`config.mk`:
```
export PLATFORM = ihp-sg13g2
export DESIGN_NAME = npu_spi_cmd_decoder
export DESIGN_NICKNAME = d
export VERILOG_FILES = /design/src/rtl/npu_spi_cmd_decoder.sv
export SDC_FILE = /design/constraint.sdc
export NUM_CORES = 1
export LEC_CHECK = 0
export ABC_CLOCK_PERIOD_IN_PS = 1700
export BUFFER_PORTS_ARGS = -buffer_cell sg13g2_buf_2
export CAP_MARGIN = 20
export CORE_UTILIZATION = 50
export CTS_BUF_LIST = sg13g2_buf_4 sg13g2_buf_8
export CTS_CLUSTER_DIAMETER = 100
export CTS_CLUSTER_SIZE = 7
export DETAILED_ROUTE_END_ITERATION = 8
export HOLD_SLACK_MARGIN = 0.05
export PLACE_DENSITY = 0.69
export SETUP_SLACK_MARGIN = 0.4
export SYNTH_ARGS = -nofsm -noshare
export SYNTH_HDL_FRONTEND = slang
export SYNTH_SLANG_ARGS = --single-unit
export TNS_END_PERCENT = 100
```
`constraint.sdc`:
```
create_clock -name clk -period 1.7 [get_ports clk]
set_input_delay 0.425 -clock clk [delete_from_list [all_inputs] [get_ports clk]]
set_output_delay 0.425 -clock clk [all_outputs]
set_load 0.05 [all_outputs]
```
`src/rtl/npu_spi_cmd_decoder.sv`:
```
// npu_spi_cmd_decoder: groups SPI bytes into 4-byte command frames, validates
// them and queues legal commands for the tile controller (valid/ready drain).
// Malformed frames are dropped and reported via sticky flags and a drop counter.
module npu_spi_cmd_decoder #(
   parameter int FIFO_DEPTH = 4,
   parameter int TILE_MAX   = 7
) (
   input  logic       clk,
   input  logic       rst,
   input  logic [7:0] rx_byte,
   input  logic       rx_valid,
   input  logic       frame_active,
   output logic       cmd_valid,
   input  logic       cmd_ready,
   output logic [7:0] cmd_code,
   output logic [2:0] cmd_tile_i,
   output logic [2:0] cmd_tile_j,
   output logic [2:0] cmd_op,
   output logic [7:0] cmd_data,
   output logic       err_frame,
   output logic       err_badcmd,
   output logic       err_overflow,
   output logic [7:0] drop_count,
   output logic       busy,
   input  logic       err_clear
);

   localparam int PTR_W = (FIFO_DEPTH > 1) ? $clog2(FIFO_DEPTH) : 1;
   localparam int CNT_W = PTR_W + 1;
   localparam logic [CNT_W-1:0] FIFO_FULL_CNT = CNT_W'(FIFO_DEPTH);
   localparam logic [2:0] TILE_LIM = 3'(TILE_MAX);

   typedef enum logic [2:0] {
      ST_IDLE,
      ST_COLLECT,
      ST_CHECK,
      ST_WAIT_END,
      ST_DROP
   } state_t;

   state_t           state_reg, state_next;
   logic [2:0]       byte_cnt_reg;
   logic [7:0]       frame_byte_reg [4];
   logic             fa_prev_reg;
   logic             counted_reg;

   // FIFO storage and bookkeeping
   logic [7:0]       code_mem [FIFO_DEPTH];
   logic [2:0]       ti_mem   [FIFO_DEPTH];
   logic [2:0]       tj_mem   [FIFO_DEPTH];
   logic [2:0]       op_mem   [FIFO_DEPTH];
   logic [7:0]       data_mem [FIFO_DEPTH];
   logic [PTR_W-1:0] wr_ptr_reg, rd_ptr_reg;
   logic [CNT_W-1:0] fifo_cnt_reg;

   logic             push, pop, fifo_full;
   logic             set_err_frame, set_err_badcmd, set_err_overflow, drop_evt;
   logic             frame_legal;
   logic [2:0]       f_tile_i, f_tile_j;

   assign f_tile_i  = frame_byte_reg[1][6:4];
   assign f_tile_j  = frame_byte_reg[1][2:0];

   // Opcode, tile range and reserved-bit checks on the assembled frame
   assign frame_legal = (frame_byte_reg[0] >= 8'h01) && (frame_byte_reg[0] <= 8'h04)
                     && (f_tile_i <= TILE_LIM) && (f_tile_j <= TILE_LIM)
                     && !frame_byte_reg[1][7] && !frame_byte_reg[1][3]
                     && (frame_byte_reg[2][7:3] == 5'd0);

   assign cmd_valid = (fifo_cnt_reg != '0);
   assign fifo_full = (fifo_cnt_reg == FIFO_FULL_CNT);
   assign pop       = cmd_valid && cmd_ready;
   assign busy      = (state_reg != ST_IDLE) || (fifo_cnt_reg != '0);

   // Head entry is presented straight from storage; zero while empty
   assign cmd_code   = cmd_valid ? code_mem[rd_ptr_reg] : 8'd0;
   assign cmd_tile_i = cmd_valid ? ti_mem[rd_ptr_reg]   : 3'd0;
   assign cmd_tile_j = cmd_valid ? tj_mem[rd_ptr_reg]   : 3'd0;
   assign cmd_op     = cmd_valid ? op_mem[rd_ptr_reg]   : 3'd0;
   assign cmd_data   = cmd_valid ? data_mem[rd_ptr_reg] : 8'd0;

   // Assembler state register, frame_active history and byte counter
   always_ff @(posedge clk or posedge rst) begin
      if (rst) begin
         state_reg    <= ST_IDLE;
         fa_prev_reg  <= 1'b0;
         byte_cnt_reg <= 3'd0;
         counted_reg  <= 1'b0;
      end else begin
         state_reg   <= state_next;
         fa_prev_reg <= frame_active;
         if (state_reg == ST_IDLE) begin
            byte_cnt_reg <= 3'd0;
            counted_reg  <= 1'b0;
         end else begin
            if (state_reg == ST_COLLECT && rx_valid)
               byte_cnt_reg <= byte_cnt_reg + 3'd1;
            if (drop_evt)
               counted_reg <= 1'b1;
         end
      end
   end

   // Capture each frame byte into its slot selected by the byte counter
   generate
      for (genvar gi = 0; gi < 4; gi++) begin : g_frame_byte
         always_ff @(posedge clk or posedge rst) begin
            if (rst)
               frame_byte_reg[gi] <= 8'd0;
            else if (state_reg == ST_COLLECT && rx_valid && byte_cnt_reg == 3'(gi))
               frame_byte_reg[gi] <= rx_byte;
         end
      end
   endgenerate

   // Next-state logic plus push and error event decode
   always_comb begin
      state_next       = state_reg;
      push             = 1'b0;
      set_err_frame    = 1'b0;
      set_err_badcmd   = 1'b0;
      set_err_overflow = 1'b0;
      drop_evt         = 1'b0;
      case (state_reg)
         ST_IDLE: begin
            if (frame_active && !fa_prev_reg)
               state_next = ST_COLLECT;
         end
         ST_COLLECT: begin
            // the 4th byte completes the frame even if cs deasserts in the same cycle
            if (rx_valid && byte_cnt_reg == 3'd3) begin
               state_next = ST_CHECK;
            end else if (!frame_active) begin
               state_next    = ST_DROP;
               set_err_frame = 1'b1;
            end
         end
         ST_CHECK: begin
            if (!frame_legal) begin
               state_next     = ST_DROP;
               set_err_badcmd = 1'b1;
            end else if (fifo_full && !pop) begin
               // a simultaneous pop frees a slot, so full-with-pop still pushes
               state_next       = ST_DROP;
               set_err_overflow = 1'b1;
            end else begin
               push       = 1'b1;
               state_next = ST_WAIT_END;
            end
         end
         ST_WAIT_END: begin
            if (rx_valid && frame_active) begin
               set_err_frame = 1'b1;
               drop_evt      = !counted_reg;
            end
            if (!frame_active)
               state_next = ST_IDLE;
         end
         ST_DROP: begin
            drop_evt   = 1'b1;
            state_next = frame_active ? ST_WAIT_END : ST_IDLE;
         end
         default: state_next = ST_IDLE;
      endcase
   end

   // Command storage write; no reset needed since validity comes from the count
   always_ff @(posedge clk) begin
      if (push) begin
         code_mem[wr_ptr_reg] <= frame_byte_reg[0];
         ti_mem[wr_ptr_reg]   <= f_tile_i;
         tj_mem[wr_ptr_reg]   <= f_tile_j;
         op_mem[wr_ptr_reg]   <= frame_byte_reg[2][2:0];
         data_mem[wr_ptr_reg] <= frame_byte_reg[3];
      end
   end

   // FIFO pointers and occupancy
   always_ff @(posedge clk or posedge rst) begin
      if (rst) begin
         wr_ptr_reg   <= '0;
         rd_ptr_reg   <= '0;
         fifo_cnt_reg <= '0;
      end else begin
         if (push)
            wr_ptr_reg <= wr_ptr_reg + PTR_W'(1);
         if (pop)
            rd_ptr_reg <= rd_ptr_reg + PTR_W'(1);
         if (push && !pop)
            fifo_cnt_reg <= fifo_cnt_reg + CNT_W'(1);
         else if (pop && !push)
            fifo_cnt_reg <= fifo_cnt_reg - CNT_W'(1);
      end
   end

   // Sticky error flags; a new event beats a simultaneous clear
   always_ff @(posedge clk or posedge rst) begin
      if (rst) begin
         err_frame    <= 1'b0;
         err_badcmd   <= 1'b0;
         err_overflow <= 1'b0;
      end else begin
         if (set_err_frame)
            err_frame <= 1'b1;
         else if (err_clear)
            err_frame <= 1'b0;
         if (set_err_badcmd)
            err_badcmd <= 1'b1;
         else if (err_clear)
            err_badcmd <= 1'b0;
         if (set_err_overflow)
            err_overflow <= 1'b1;
         else if (err_clear)
            err_overflow <= 1'b0;
      end
   end

   // Saturating drop counter; a drop coinciding with clear restarts at one
   always_ff @(posedge clk or posedge rst) begin
      if (rst) begin
         drop_count <= 8'd0;
      end else if (drop_evt) begin
         if (err_clear)
            drop_count <= 8'd1;
         else if (drop_count != 8'hFF)
            drop_count <= drop_count + 8'd1;
      end else if (err_clear) begin
         drop_count <= 8'd0;
      end
   end

endmodule

```
# After elaboration in Yosys (flattened, before gate mapping)

Memory sizes are Yosys's and may differ from the RTL's.
Index checks and enable logic that the tools add are counted.

Register bits: 58
RAM bits: 100
Input port bits: 14
Memories kept: 5

Memories:

| memory   | words | width | read ports | clocked after Yosys merged registers in | write ports | line | source |
|---|---|---|---|---|---|---|---|
| code_mem | 4     | 8     | 1          | 0                                       | 1           | 48   | `logic [7:0] code_mem [FIFO_DEPTH];` |
| data_mem | 4     | 8     | 1          | 0                                       | 1           | 52   | `logic [7:0] data_mem [FIFO_DEPTH];` |
| op_mem   | 4     | 3     | 1          | 0                                       | 1           | 51   | `logic [2:0] op_mem [FIFO_DEPTH];` |
| ti_mem   | 4     | 3     | 1          | 0                                       | 1           | 49   | `logic [2:0] ti_mem [FIFO_DEPTH];` |
| tj_mem   | 4     | 3     | 1          | 0                                       | 1           | 50   | `logic [2:0] tj_mem [FIFO_DEPTH];` |

Add/sub/neg operators: 6
Order comparisons: 2
Equal/unequal tests: 12
Muxes and demuxes: 43
Reduce and logical (&&, ||, !) cells: 38

Operator list:

| operator                                                                            | number |
|---|---|
| 8-bit 2-to-1 mux                                                                    | 6 |
| 3-bit 2-to-1 mux                                                                    | 13 |
| 1-bit 2-to-1 mux                                                                    | 20 |
| 1-bit logical AND                                                                   | 16 |
| 2-bit nonzero test                                                                  | 8 |
| 3-bit case mux with 5 select lines                                                  | 1 |
| 3-bit by 2-bit equality test with 1-bit output, second input constant               | 4 |
| 8-bit by 1-bit adder with 8-bit output, second input constant                       | 1 |
| 8-bit by 1-bit greater-or-equal comparator with 1-bit output, second input constant | 1 |
| 8-bit by 3-bit <= comparator with 1-bit output, second input constant               | 1 |
| 8-bit inequality test, second input constant                                        | 1 |
| 3-bit by 1-bit adder with 3-bit output, second input constant                       | 2 |
| 3-bit by 1-bit equality test with 1-bit output, second input constant               | 2 |
| 3-bit equality test, second input constant                                          | 2 |
| 1-bit zero test                                                                     | 6 |
| 3-bit zero test                                                                     | 2 |
| 3-bit nonzero test                                                                  | 2 |
| 5-bit zero test                                                                     | 1 |
| 2-bit by 1-bit adder with 2-bit output, second input constant                       | 2 |
| 1-bit case mux with 2 select lines                                                  | 2 |
| 3-bit by 2-bit inequality test with 1-bit output, second input constant             | 1 |
| 3-bit AND reduction                                                                 | 1 |
| 3-bit by 1-bit subtractor with 3-bit output, second input constant                  | 1 |
| 2-bit 2-to-1 mux                                                                    | 1 |
| other kinds (4)                                                                     | 4 |

# Longest topological paths before layout

Gate-level depths: netlist of the first run.

Depth after elaboration: 11
Depth in mapped cells: 9
Gate-level depth less buffers: 5

# Worst setup path after synthesis of the first run

Ideal clock, no wire load.

Path type: flip-flop to output port
Start point: reg fifo_cnt_reg[0]
End point: out cmd_data[0]
Arrival time: 1.039 ns
Setup slack: 0.236 ns
Cell stages (with the launch flop): 7
Buffers on the path: 2
Path through: dfrbpq_1 -> buf_2 -> or2_1 -> nor2_1 -> inv_1 -> buf_1 -> and2_1

Longest elaborated chain between the ends: 2

RTL lines:

| item                   | line | source |
|---|---|---|
| start, declared        | 54   | `logic [CNT_W-1:0] fifo_cnt_reg;` |
| start signal, assigned | 190  | `fifo_cnt_reg <= fifo_cnt_reg + CNT_W'(1);` |
| start signal, assigned | 192  | `fifo_cnt_reg <= fifo_cnt_reg - CNT_W'(1);` |
| 3-bit nonzero test     | 70   | `assign cmd_valid = (fifo_cnt_reg != '0);` |
| net cmd_valid          | 13   | `output logic cmd_valid,` |
| 8-bit 2-to-1 mux       | 80   | `assign cmd_data = cmd_valid ? data_mem[rd_ptr_reg] : 8'd0;` |
| end, declared          | 19   | `output logic [7:0] cmd_data,` |

The timed path passes the listed nets, and every way through them passes these cells.

# Worst setup path in the final report of the first run

Start point: reg rd_ptr_reg[0]
End point: out cmd_code[1]

Longest elaborated chain between the ends: 2

RTL lines:

| item                   | line | source |
|---|---|---|
| start, declared        | 53   | `logic [PTR_W-1:0] wr_ptr_reg, rd_ptr_reg;` |
| start signal, assigned | 188  | `rd_ptr_reg <= rd_ptr_reg + PTR_W'(1);` |
| memory read 4 x 8 bit  | -    |  |
| 8-bit 2-to-1 mux       | 76   | `assign cmd_code = cmd_valid ? code_mem[rd_ptr_reg] : 8'd0;` |
| end, declared          | 15   | `output logic [7:0] cmd_code,` |

No other way between the ends.

==> results.sh, run 1 <==
export IMPL_status="complete, but fails checks"
export IMPL_violations="fanout limit"
export IMPL_final_common_cell="dfrbpq_1"
export IMPL_hold_buffers=0
export IMPL_drtIter0Drc=176
export IMPL_drv_fanout=1
export IMPL_die_area_um2=39000
export IMPL_tapCellCount=0
export IMPL_fin_skew_ns=0.00921
export IMPL_numCtsBuffers=49
export IMPL_instances_no_fill=779
export IMPL_drc_errors=0
export IMPL_cp_end_kind="primary output"
export IMPL_cts_root_buf="buf_8"
export IMPL_fin_util_pct=65.8
export IMPL_postSynthCellCount=529
export IMPL_min_path_type="in2reg"
export IMPL_seq_area_frac_synth_pct=58.6
export IMPL_synth_flop_cell="dfrbpq_1"
export IMPL_core_um2=25800
export IMPL_cts_max_path_buffers=3
export IMPL_netlist_area_um2=13200
export IMPL_num_vias=4569
export IMPL_track_usage_pct=7.65
export IMPL_die_h_um=198
export IMPL_leakage_uw=0.698
export IMPL_min_period_ns=1.56
export IMPL_critPathArrivalTime_ns=1.13
export IMPL_ant_nets=0
export IMPL_maxSlewViolCount=0
export IMPL_firstDrtPassIters=4
export IMPL_ir_worst_vdd_uv=12000
export IMPL_start_kind="flop"
export IMPL_fmax_mhz=642
export IMPL_antenna_cells=0
export IMPL_cts_sinks=158
export IMPL_synth_distinct_cells=38
export IMPL_syn_area_per_cell_um2=25.0
export IMPL_grt_pass1_vias=5003
export IMPL_dp_hpwl_um=15700
export IMPL_crit_slowest_cell="dfrbpq_2"
export IMPL_slew_headroom_pct=90.7
export IMPL_portBuffers=51
export IMPL_critPathRequiredTime_ns=1.27
export IMPL_grt_pass1_wl_um=34500
export IMPL_setup_viol=0
export IMPL_path_cells="buf_8, mux4_1, and2_2, buf_8"
export IMPL_io_pins=52
export IMPL_maxCapViolCount=0
export IMPL_final_area_um2=17000
export IMPL_tns_ns=0
export IMPL_hold_viol=0
export IMPL_worstMarginPinSlew_ns=0.232
export IMPL_layout_common_cells="150 x dfrbpq_1, 113 x mux2_1, 100 x tiehi, 90 x buf_8, 42 x buf_1"
export IMPL_gr_total_overflow=0
export IMPL_cp_top_family="flip-flops"
export IMPL_yosys_warnings=1
export IMPL_clk_latency_ns=0.31
export IMPL_crit_fanout=6
export IMPL_crit_type="reg2out"
export IMPL_htree_levels=5
export IMPL_cp_num_buf_inv=2
export IMPL_wl_per_cell_um=28.4
export IMPL_dp_cells=687
export IMPL_syn_to_final_growth_pct=28.3
export IMPL_row_count=42
export IMPL_cts_tree="built"
export IMPL_dpl_cell_area_um2=14300
export IMPL_die_w_um=198
export IMPL_gp_congestion=0.478
export IMPL_hp_start="err_clear"
export IMPL_vias_per_cell=5.87
export IMPL_cp_startpoint="rd_ptr_reg[0]"
export IMPL_finalNetCount=793
export IMPL_start_util_pct=51.3
export IMPL_ys_ff_latch=158
export IMPL_antenna_found_initial=0
export IMPL_clk_pin_slew_ns=0.03
export IMPL_slowest_delay_ns=0.26
export IMPL_grt_max_degree=17
export IMPL_cellPowerDensity_nw_per_um2=618
export IMPL_drive_above_1_share_pct=25.0
export IMPL_cp_common_cell="buf_8"
export IMPL_wl_um=22100
export IMPL_fin_crit_sh_pct=91.6
export IMPL_rsz0062_at_grt="yes"
export IMPL_r2r_start="frame_byte_reg[24]"
## synth_stat cells (9+ instances only)
cell type,instances,share of area [%]
nand2_1,20,1.1
a21oi_1,9,0.62
nor2b_1,10,0.69
inv_1,13,0.54
nor2_1,13,0.71
buf_8,10,1.8
mux2_1,113,16
and2_1,41,2.8
mux4_1,25,7.2
nand3_1,12,0.82
dfrbpq_1,158,59
buf_1,17,0.93
o21ai_1,10,0.69
## routing by layer
metal / GRT usage, % / wire length, µm / vias up
Metal3: 12.0 / 9360 / 54
Metal1: - / - / 2424
Metal5: 0 / 1 / -
Metal2: 19.4 / 12500 / 2089
Metal4: 0 / 228 / 2
## what timing repair did
action / 4_1_cts / 5_1_grt
hold endpoints to repair: 0 / 0
gates resized for setup: 119 / 37
setup buffers: 31 / 10
setup endpoints to repair: 150 / 165
pin swaps: 17 / 24
## cell families (layout without fill, tap and decap cells)
group,Yosys count,count (layout),share of synthesized area [%]
other,1,100,0.0549
and+or+nand+nor,136,136,9.90
buffers and inverters,57,208,5.44
AOI/OAI and AO/OA,30,30,2.33
xor gates and xnor gates,9,9,0.988
DFF,158,158,58.6
muxes,138,138,22.7
## worst register-to-register path: stages, from the launching register on
cell and delay [ns]:
dfrbpq_2 0.20, o21ai_1 0.16, buf_1 0.11, buf_1 0.07, buf_1 0.07, buf_1 0.07, buf_1 0.06, and4_2 0.24
nand3_1 0.09, o21ai_1 0.13, and4_1 0.17
## area by class of cell
cell class,count,area [µm²]
clock buffers,49,1160
clock inverters,2,10.9
fillers,1139,8800
inverters,14,85.3
multi-input cells,313,4830
flip-flops and latches,158,7750
tie cells,100,726
repair buffers,143,2390
## stage by stage
stage                     total power [µW]  hold slack, ns  setup WS (ns)
after floorplan                       6890           0.254          0.301
after global placement                7040           0.264          0.108
after detailed placement              7080           0.265          0.124
after CTS                            10400           0.244          0.120
after global routing                 10800           0.232         0.0671
final                                10500           0.261          0.142
## path summary, 6_finish.rpt
kind                                     endpoint  slack (ns)  cells past startpoint
worst min register to register     code_mem[0][4]        0.27                      1
max in group asynchronous       frame_byte_reg[0]        0.90                      4
worst max-delay path                  cmd_code[1]        0.14                      4
worst min-delay path                drop_count[2]        0.26                      2
min in group asynchronous           drop_count[6]        0.40                      2
worst max register to register    fifo_cnt_reg[2]        0.20                     10
## where the power goes
group	switching [µW]	internal, µW	total (µW)
Clock	1120	2110	3230
Combinational	556	923	1480
Sequential	263	5520	5780
Note: power is estimated with default switching activity, not from simulation.
==> run 2, diff against run 1 <==
--- a/config.mk
+++ b/config.mk
@@ -15,7 +15,7 @@
 export DETAILED_ROUTE_END_ITERATION = 8
 export HOLD_SLACK_MARGIN = 0.05
 export PLACE_DENSITY = 0.69
-export SETUP_SLACK_MARGIN = 0.4
+export SETUP_SLACK_MARGIN = 0.02
 export SYNTH_ARGS = -nofsm -noshare
 export SYNTH_HDL_FRONTEND = slang
 export SYNTH_SLANG_ARGS = --single-unit
==> run 2 against run 1 <==
  * The flow still finishes with violations (fanout limit)
  * Global-route usage down 0.16 points
  * Clock skew down 0.0045 ns
  * Critical path depth unchanged
  * Register-to-register slack worse by 0.04 ns
  * Worst setup slack worse by 0.018 ns
  * Clock-buffer cell count unchanged
  * Total power down 1.9%
  * Final cell count down 4.7%
  * Sequential cell count unchanged
  * Sequential power about the same
  * Cell area down 8.1%
==> results.sh, run 2 (synthesis gave the netlist of run 1 again) <==
export IMPL_finalNetCount=756
export IMPL_ir_worst_vdd_uv=6400
export IMPL_status="complete, but fails checks"
export IMPL_reg2reg_to="op_mem[3][2]"
export IMPL_final_common_cell="dfrbpq_1"
export IMPL_vias_per_cell=5.96
export IMPL_hold_viol=0
export IMPL_io_pins=52
export IMPL_worstRegToRegCells=8
export IMPL_slowest_delay_ns=0.25
export IMPL_cp_end_kind="primary output"
export IMPL_core_um2=25800
export IMPL_syn_to_final_growth_pct=17.8
export IMPL_cellPowerDensity_nw_per_um2=660
export IMPL_crit_fanout=8
export IMPL_start_kind="flop"
export IMPL_cts_max_path_buffers=3
export IMPL_tns_ns=0
export IMPL_clk_latency_ns=0.30
export IMPL_violations="fanout limit"
export IMPL_clk_pin_slew_ns=0.02
export IMPL_hp_start="err_clear"
export IMPL_min_path_cells=2
export IMPL_grt_pass1_wl_um=33400
export IMPL_drv_fanout=1
export IMPL_numCtsBuffers=49
export IMPL_slew_headroom_pct=85.7
export IMPL_layout_common_cells="156 x dfrbpq_1, 113 x mux2_1, 100 x tiehi, 55 x buf_8, 49 x buf_2"
export IMPL_die_w_um=198
export IMPL_rrSetupSlack_ns=0.16
export IMPL_cp_top_family="buffers and inverters"
export IMPL_wl_um=21200
export IMPL_maxCapViolCount=0
export IMPL_fin_crit_sh_pct=92.7
export IMPL_dp_cells=689
export IMPL_place_ws_ns=0.100
export IMPL_drive_above_1_share_pct=18.5
export IMPL_grt_max_degree=17
export IMPL_die_area_um2=39000
export IMPL_cts_tree="built"
export IMPL_fin_ws_ns=0.124
export IMPL_wl_per_cell_um=28.6
export IMPL_gp_congestion=0.477
export IMPL_htree_levels=5
export IMPL_portBuffers=51
export IMPL_r2r_start="fifo_cnt_reg[0]"
export IMPL_dp_hpwl_um=15500
export IMPL_min_path_type="in2reg"
export IMPL_gr_total_overflow=0
export IMPL_fmax_mhz=634
export IMPL_cp_num_buf_inv=2
export IMPL_firstDrtPassIters=4
export IMPL_drc_errors=0
export IMPL_die_h_um=198
export IMPL_drtIter0Drc=144
export IMPL_path_cells="buf_8, mux4_1, and2_1, buf_2"
export IMPL_critPathRequiredTime_ns=1.27
export IMPL_grt_pass1_vias=4837
export IMPL_worst_hold_slack_ns=0.264
export IMPL_hold_buffers=0
export IMPL_num_vias=4422
export IMPL_critPathArrivalTime_ns=1.15
export IMPL_fillers=1242
export IMPL_instances_no_fill=742
export IMPL_min_period_ns=1.58
export IMPL_ant_nets=0
export IMPL_tapCellCount=0
export IMPL_fin_skew_ns=0.00474
export IMPL_worstMarginPinSlew_ns=0.360
export IMPL_track_usage_pct=7.49
export IMPL_leakage_uw=0.745
export IMPL_crit_type="reg2out"
export IMPL_fin_util_pct=60.5
export IMPL_cts_root_buf="buf_8"
export IMPL_antenna_found_initial=0
export IMPL_crit_slowest_cell="mux4_1"
export IMPL_cts_sinks=158
export IMPL_setup_viol=0
export IMPL_antenna_cells=0
export IMPL_start_util_pct=51.3
export IMPL_rsz0062_at_grt="no"
export IMPL_worstHoldEndpoint="drop_count[1]"
export IMPL_maxSlewViolCount=0
export IMPL_row_count=42
-- run 2: changes by cell type in the layout (fill, tap and decap cells not counted), moves of 2 or more --
cell / change
buf_8: -35
dfrbpq_2: -6
and2_2: -13
buf_2: +15
nor4_1: +2
buf_1: -11
and2_1: +13
nand2_2: -3
buf_16: -14
buf_4: +8
nand2_1: +3
dfrbpq_1: +6
nor4_2: -2
-- run 2: layer usage --
metal	GRT usage (%)	vias to the layer above	wire length (µm)
Metal5	0	-	0
Metal3	12.0	68	9520
Metal2	18.5	2000	11300
Metal1	-	2354	-
Metal4	0.102	0	337
-- run 2: final cells by class --
| cell class | count | area [µm²] | area share [%] |
|---|---|---|---|
| timing repair buffer | 106 | 1100 | 7.07 |
| sequential | 158 | 7740 | 49.7 |
| inverter | 14 | 83.5 | 0.536 |
| clock inverter | 2 | 10.9 | 0.0699 |
| clock buffer | 49 | 1160 | 7.42 |
| tie | 100 | 726 | 4.66 |
| multi-input combinational | 313 | 4750 | 30.5 |
-- run 2: power by group --
group | internal (µW) | switching [µW]
clock | 2110 | 1100
combinational | 809 | 493
sequential | 5510 | 264
-- run 2: stage by stage --
step | area (µm²) | power [µW]
finish | 15600 | 10300
global route | 15600 | 10600
CTS | 15400 | 10300
detailed placement | 14200 | 7080
global placement | 14200 | 7050
floorplan | 13900 | 6890
-- run 2: timing repair --
item / 4_1_cts / 5_1_grt
setup endpoints to repair: 26 / 25
gates resized for setup: 11 / 21
pin swaps: 0 / 1
setup buffers: 0 / 2
-- run 2: how the worst max path moves through the flow --
stage | to | slack [ns] | cells after the start | start
2_1_floorplan | byte_cnt_reg[0] | 0.05 | 1 | rst
3_3_place_gp | op_mem[3][2] | 0.12 | 7 | cmd_ready
3_5_place_dp | op_mem[3][2] | 0.10 | 7 | cmd_ready
4_1_cts | cmd_code[0] | -0.02 | 4 | rd_ptr_reg[0]
5_1_grt | cmd_data[6] | 0.02 | 6 | fifo_cnt_reg[2]
6_report | cmd_code[0] | 0.12 | 4 | rd_ptr_reg[0]
==> run 3, diff against run 2 <==
--- a/config.mk
+++ b/config.mk
@@ -5,7 +5,7 @@
 export SDC_FILE = /design/constraint.sdc
 export NUM_CORES = 1
 export LEC_CHECK = 0
-export ABC_CLOCK_PERIOD_IN_PS = 1700
+export ABC_CLOCK_PERIOD_IN_PS = 1400
 export BUFFER_PORTS_ARGS = -buffer_cell sg13g2_buf_2
 export CAP_MARGIN = 20
 export CORE_UTILIZATION = 50
==> constraint.sdc (replaced) <==
create_clock -name clk -period 1.4 [get_ports clk]
set_input_delay 0.35 -clock clk [delete_from_list [all_inputs] [get_ports clk]]
set_output_delay 0.35 -clock clk [all_outputs]
set_load 0.05 [all_outputs]
==> run 3 against run 2 <==
  * Sequential power is 20% higher
  * Critical path depth rose by 2
  * The flow finishes with violations (fanout limit, setup timing)
  * Critical path type unchanged
  * Largest cell class unchanged
  * Critical endpoint is now cmd_data[3]
  * Clock-buffer cell count unchanged
==> results.sh, run 3 (synthesis gave the netlist of run 1 again) <==
export IMPL_drtIter0Drc=190
export IMPL_num_vias=4516
export IMPL_die_h_um=198
export IMPL_hp_start="code_mem[2][5]"
export IMPL_grt_pass1_vias=5068
export IMPL_critPathRequiredTime_ns=1.05
export IMPL_row_count=42
export IMPL_violations="fanout limit, setup timing"
export IMPL_ant_nets=0
export IMPL_die_area_um2=39000
export IMPL_power_frac_seq_pct=55.0
export IMPL_place_ws_ns=-0.0321
export IMPL_io_pins=52
export IMPL_rrSetupSlack_ns=0.03
export IMPL_wl_um=21900
export IMPL_cts_tree="built"
export IMPL_start_util_pct=51.3
export IMPL_fin_util_pct=64.1
export IMPL_crit_fanout=6
export IMPL_fin_ws_ns=-0.0808
export IMPL_firstDrtPassIters=4
export IMPL_fillers=1197
export IMPL_r2r_start="frame_byte_reg[14]"
export IMPL_critPathArrivalTime_ns=1.13
export IMPL_gp_congestion=0.494
export IMPL_min_path_cells=1
export IMPL_gr_total_overflow=0
export IMPL_intPower_uw=10300
export IMPL_vias_per_cell=5.86
export IMPL_p_sw_share_pct=18.1
export IMPL_min_path_type="reg2reg"
export IMPL_fin_crit_sh_pct=106
export IMPL_leakage_uw=0.710
export IMPL_path_cells="or2_1, nor2_2, inv_4, buf_8, and2_1, buf_8"
export IMPL_fin_skew_ns=0.00521
export IMPL_hold_buffers=0
export IMPL_portBuffers=51
export IMPL_setup_viol=26
export IMPL_final_common_cell="dfrbpq_1"
export IMPL_cellPowerDensity_nw_per_um2=765
export IMPL_drc_errors=0
export IMPL_instances_no_fill=770
export IMPL_clk_pin_slew_ns=0.03
export IMPL_slew_headroom_pct=90.8
export IMPL_htree_levels=5
export IMPL_power_switching_uw=2290
export IMPL_combPwrFrac_pct=14.0
export IMPL_finalNetCount=784
export IMPL_numCtsBuffers=49
export IMPL_dp_hpwl_um=15800
export IMPL_status="complete, but fails checks"
export IMPL_p_total_uw=12600
export IMPL_hold_viol=0
export IMPL_syn_to_final_growth_pct=25.0
export IMPL_crit_type="reg2out"
export IMPL_dp_cells=701
export IMPL_reg2reg_to="data_mem[0][1]"
export IMPL_wl_per_cell_um=28.4
export IMPL_drv_fanout=1
export IMPL_worstRegToRegCells=8
export IMPL_cp_common_cell="buf_8"
export IMPL_rsz0062_at_grt="yes"
export IMPL_worstHoldEndpoint="code_mem[2][5]"
export IMPL_cts_sinks=158
export IMPL_cts_max_path_buffers=3
export IMPL_core_um2=25800
export IMPL_worstMarginPinSlew_ns=0.231
export IMPL_drive_above_1_share_pct=22.7
export IMPL_crit_slowest_cell="dfrbpq_1"
export IMPL_maxCapViolCount=0
export IMPL_grt_max_degree=17
export IMPL_track_usage_pct=7.69
export IMPL_cp_top_family="simple AND/OR/NAND/NOR gates"
export IMPL_tapCellCount=0
export IMPL_maxSlewViolCount=0
export IMPL_cts_root_buf="buf_8"
export IMPL_start_kind="flop"
export IMPL_cp_end_kind="primary output"
export IMPL_grt_pass1_wl_um=34700
export IMPL_clk_latency_ns=0.30
export IMPL_antenna_found_initial=0
export IMPL_slowest_delay_ns=0.18
export IMPL_antenna_cells=0
export IMPL_fmax_mhz=675
export IMPL_clkPwrFrac_pct=31.0
export IMPL_min_period_ns=1.48
export IMPL_die_w_um=198
export IMPL_cp_num_buf_inv=3
export IMPL_layout_common_cells="153 x dfrbpq_1, 113 x mux2_1, 104 x buf_8, 100 x tiehi, 39 x buf_2"
export IMPL_ir_worst_vdd_uv=15900
-- run 3: changes by cell type in the layout (fill, tap and decap cells not counted), sizes merged --
cell / before / now
buf: 155 / 183
-- run 3: worst register-to-register path: cells and delay by family (launching register included) --
family / cells / stage delay, ns
simple gates: 4 / 0.56
buf+inv: 3 / 0.34
flops: 1 / 0.18
mux: 1 / 0.16
-- run 3: power by group through the flow --
stage               registers [µW]  clock network [µW]  logic [µW]
global route                  7000                4160        1880
CTS                           6950                3960        1750
detailed placement            6990                   0        1660
global placement              6970                   0        1650
finish                        6950                3920        1770
floorplan                     6920                   0        1440
-- run 3: worst max-delay path by stage --
stage,startpoint,endpoint,cells past startpoint
CTS,rd_ptr_reg[0],cmd_tile_i[0],4
finish,fifo_cnt_reg[0],cmd_data[3],6
global route,fifo_cnt_reg[0],cmd_tile_i[1],6
detailed placement,frame_byte_reg[11],data_mem[1][6],7
global placement,frame_byte_reg[11],data_mem[1][4],7
floorplan,rd_ptr_reg[0],cmd_data[0],4
-- run 3: cell type report --
class                           count  area, µm²  share of cell area (%)
Inverter                           14       85.3                   0.516
Multi-Input combinational cell    313       4780                    28.9
Tie cell                          100        726                    4.39
Sequential cell                   158       7750                    46.9
Clock buffer                       49       1160                    7.00
Timing Repair Buffer              134       2010                    12.2
Clock inverter                      2       10.9                  0.0659
-- run 3: layer usage --
layer / GRT usage [%] / wire [µm] / vias up
Metal2: 19.3 / 12200 / 2046
Metal5: 0 / 0 / -
Metal4: 0.136 / 324 / 0
Metal1: - / - / 2415
Metal3: 12.1 / 9390 / 55
-- run 3: repair_timing --
item	in CTS	in global routing
setup buffers	11	9
endpoints found under the setup margin	93	150
gates resized for setup	82	45
pin swaps	17	11
-- run 3: stage by stage --
stage                     area (µm²)  setup TNS [ns]  hold WS, ns
after floorplan                13900               0        0.254
after global placement         14400          -0.165        0.265
after detailed placement       14400           -1.09        0.267
after CTS                      16200           -1.95        0.262
after global routing           16500           -6.52        0.250
final                          16500           -1.54        0.269
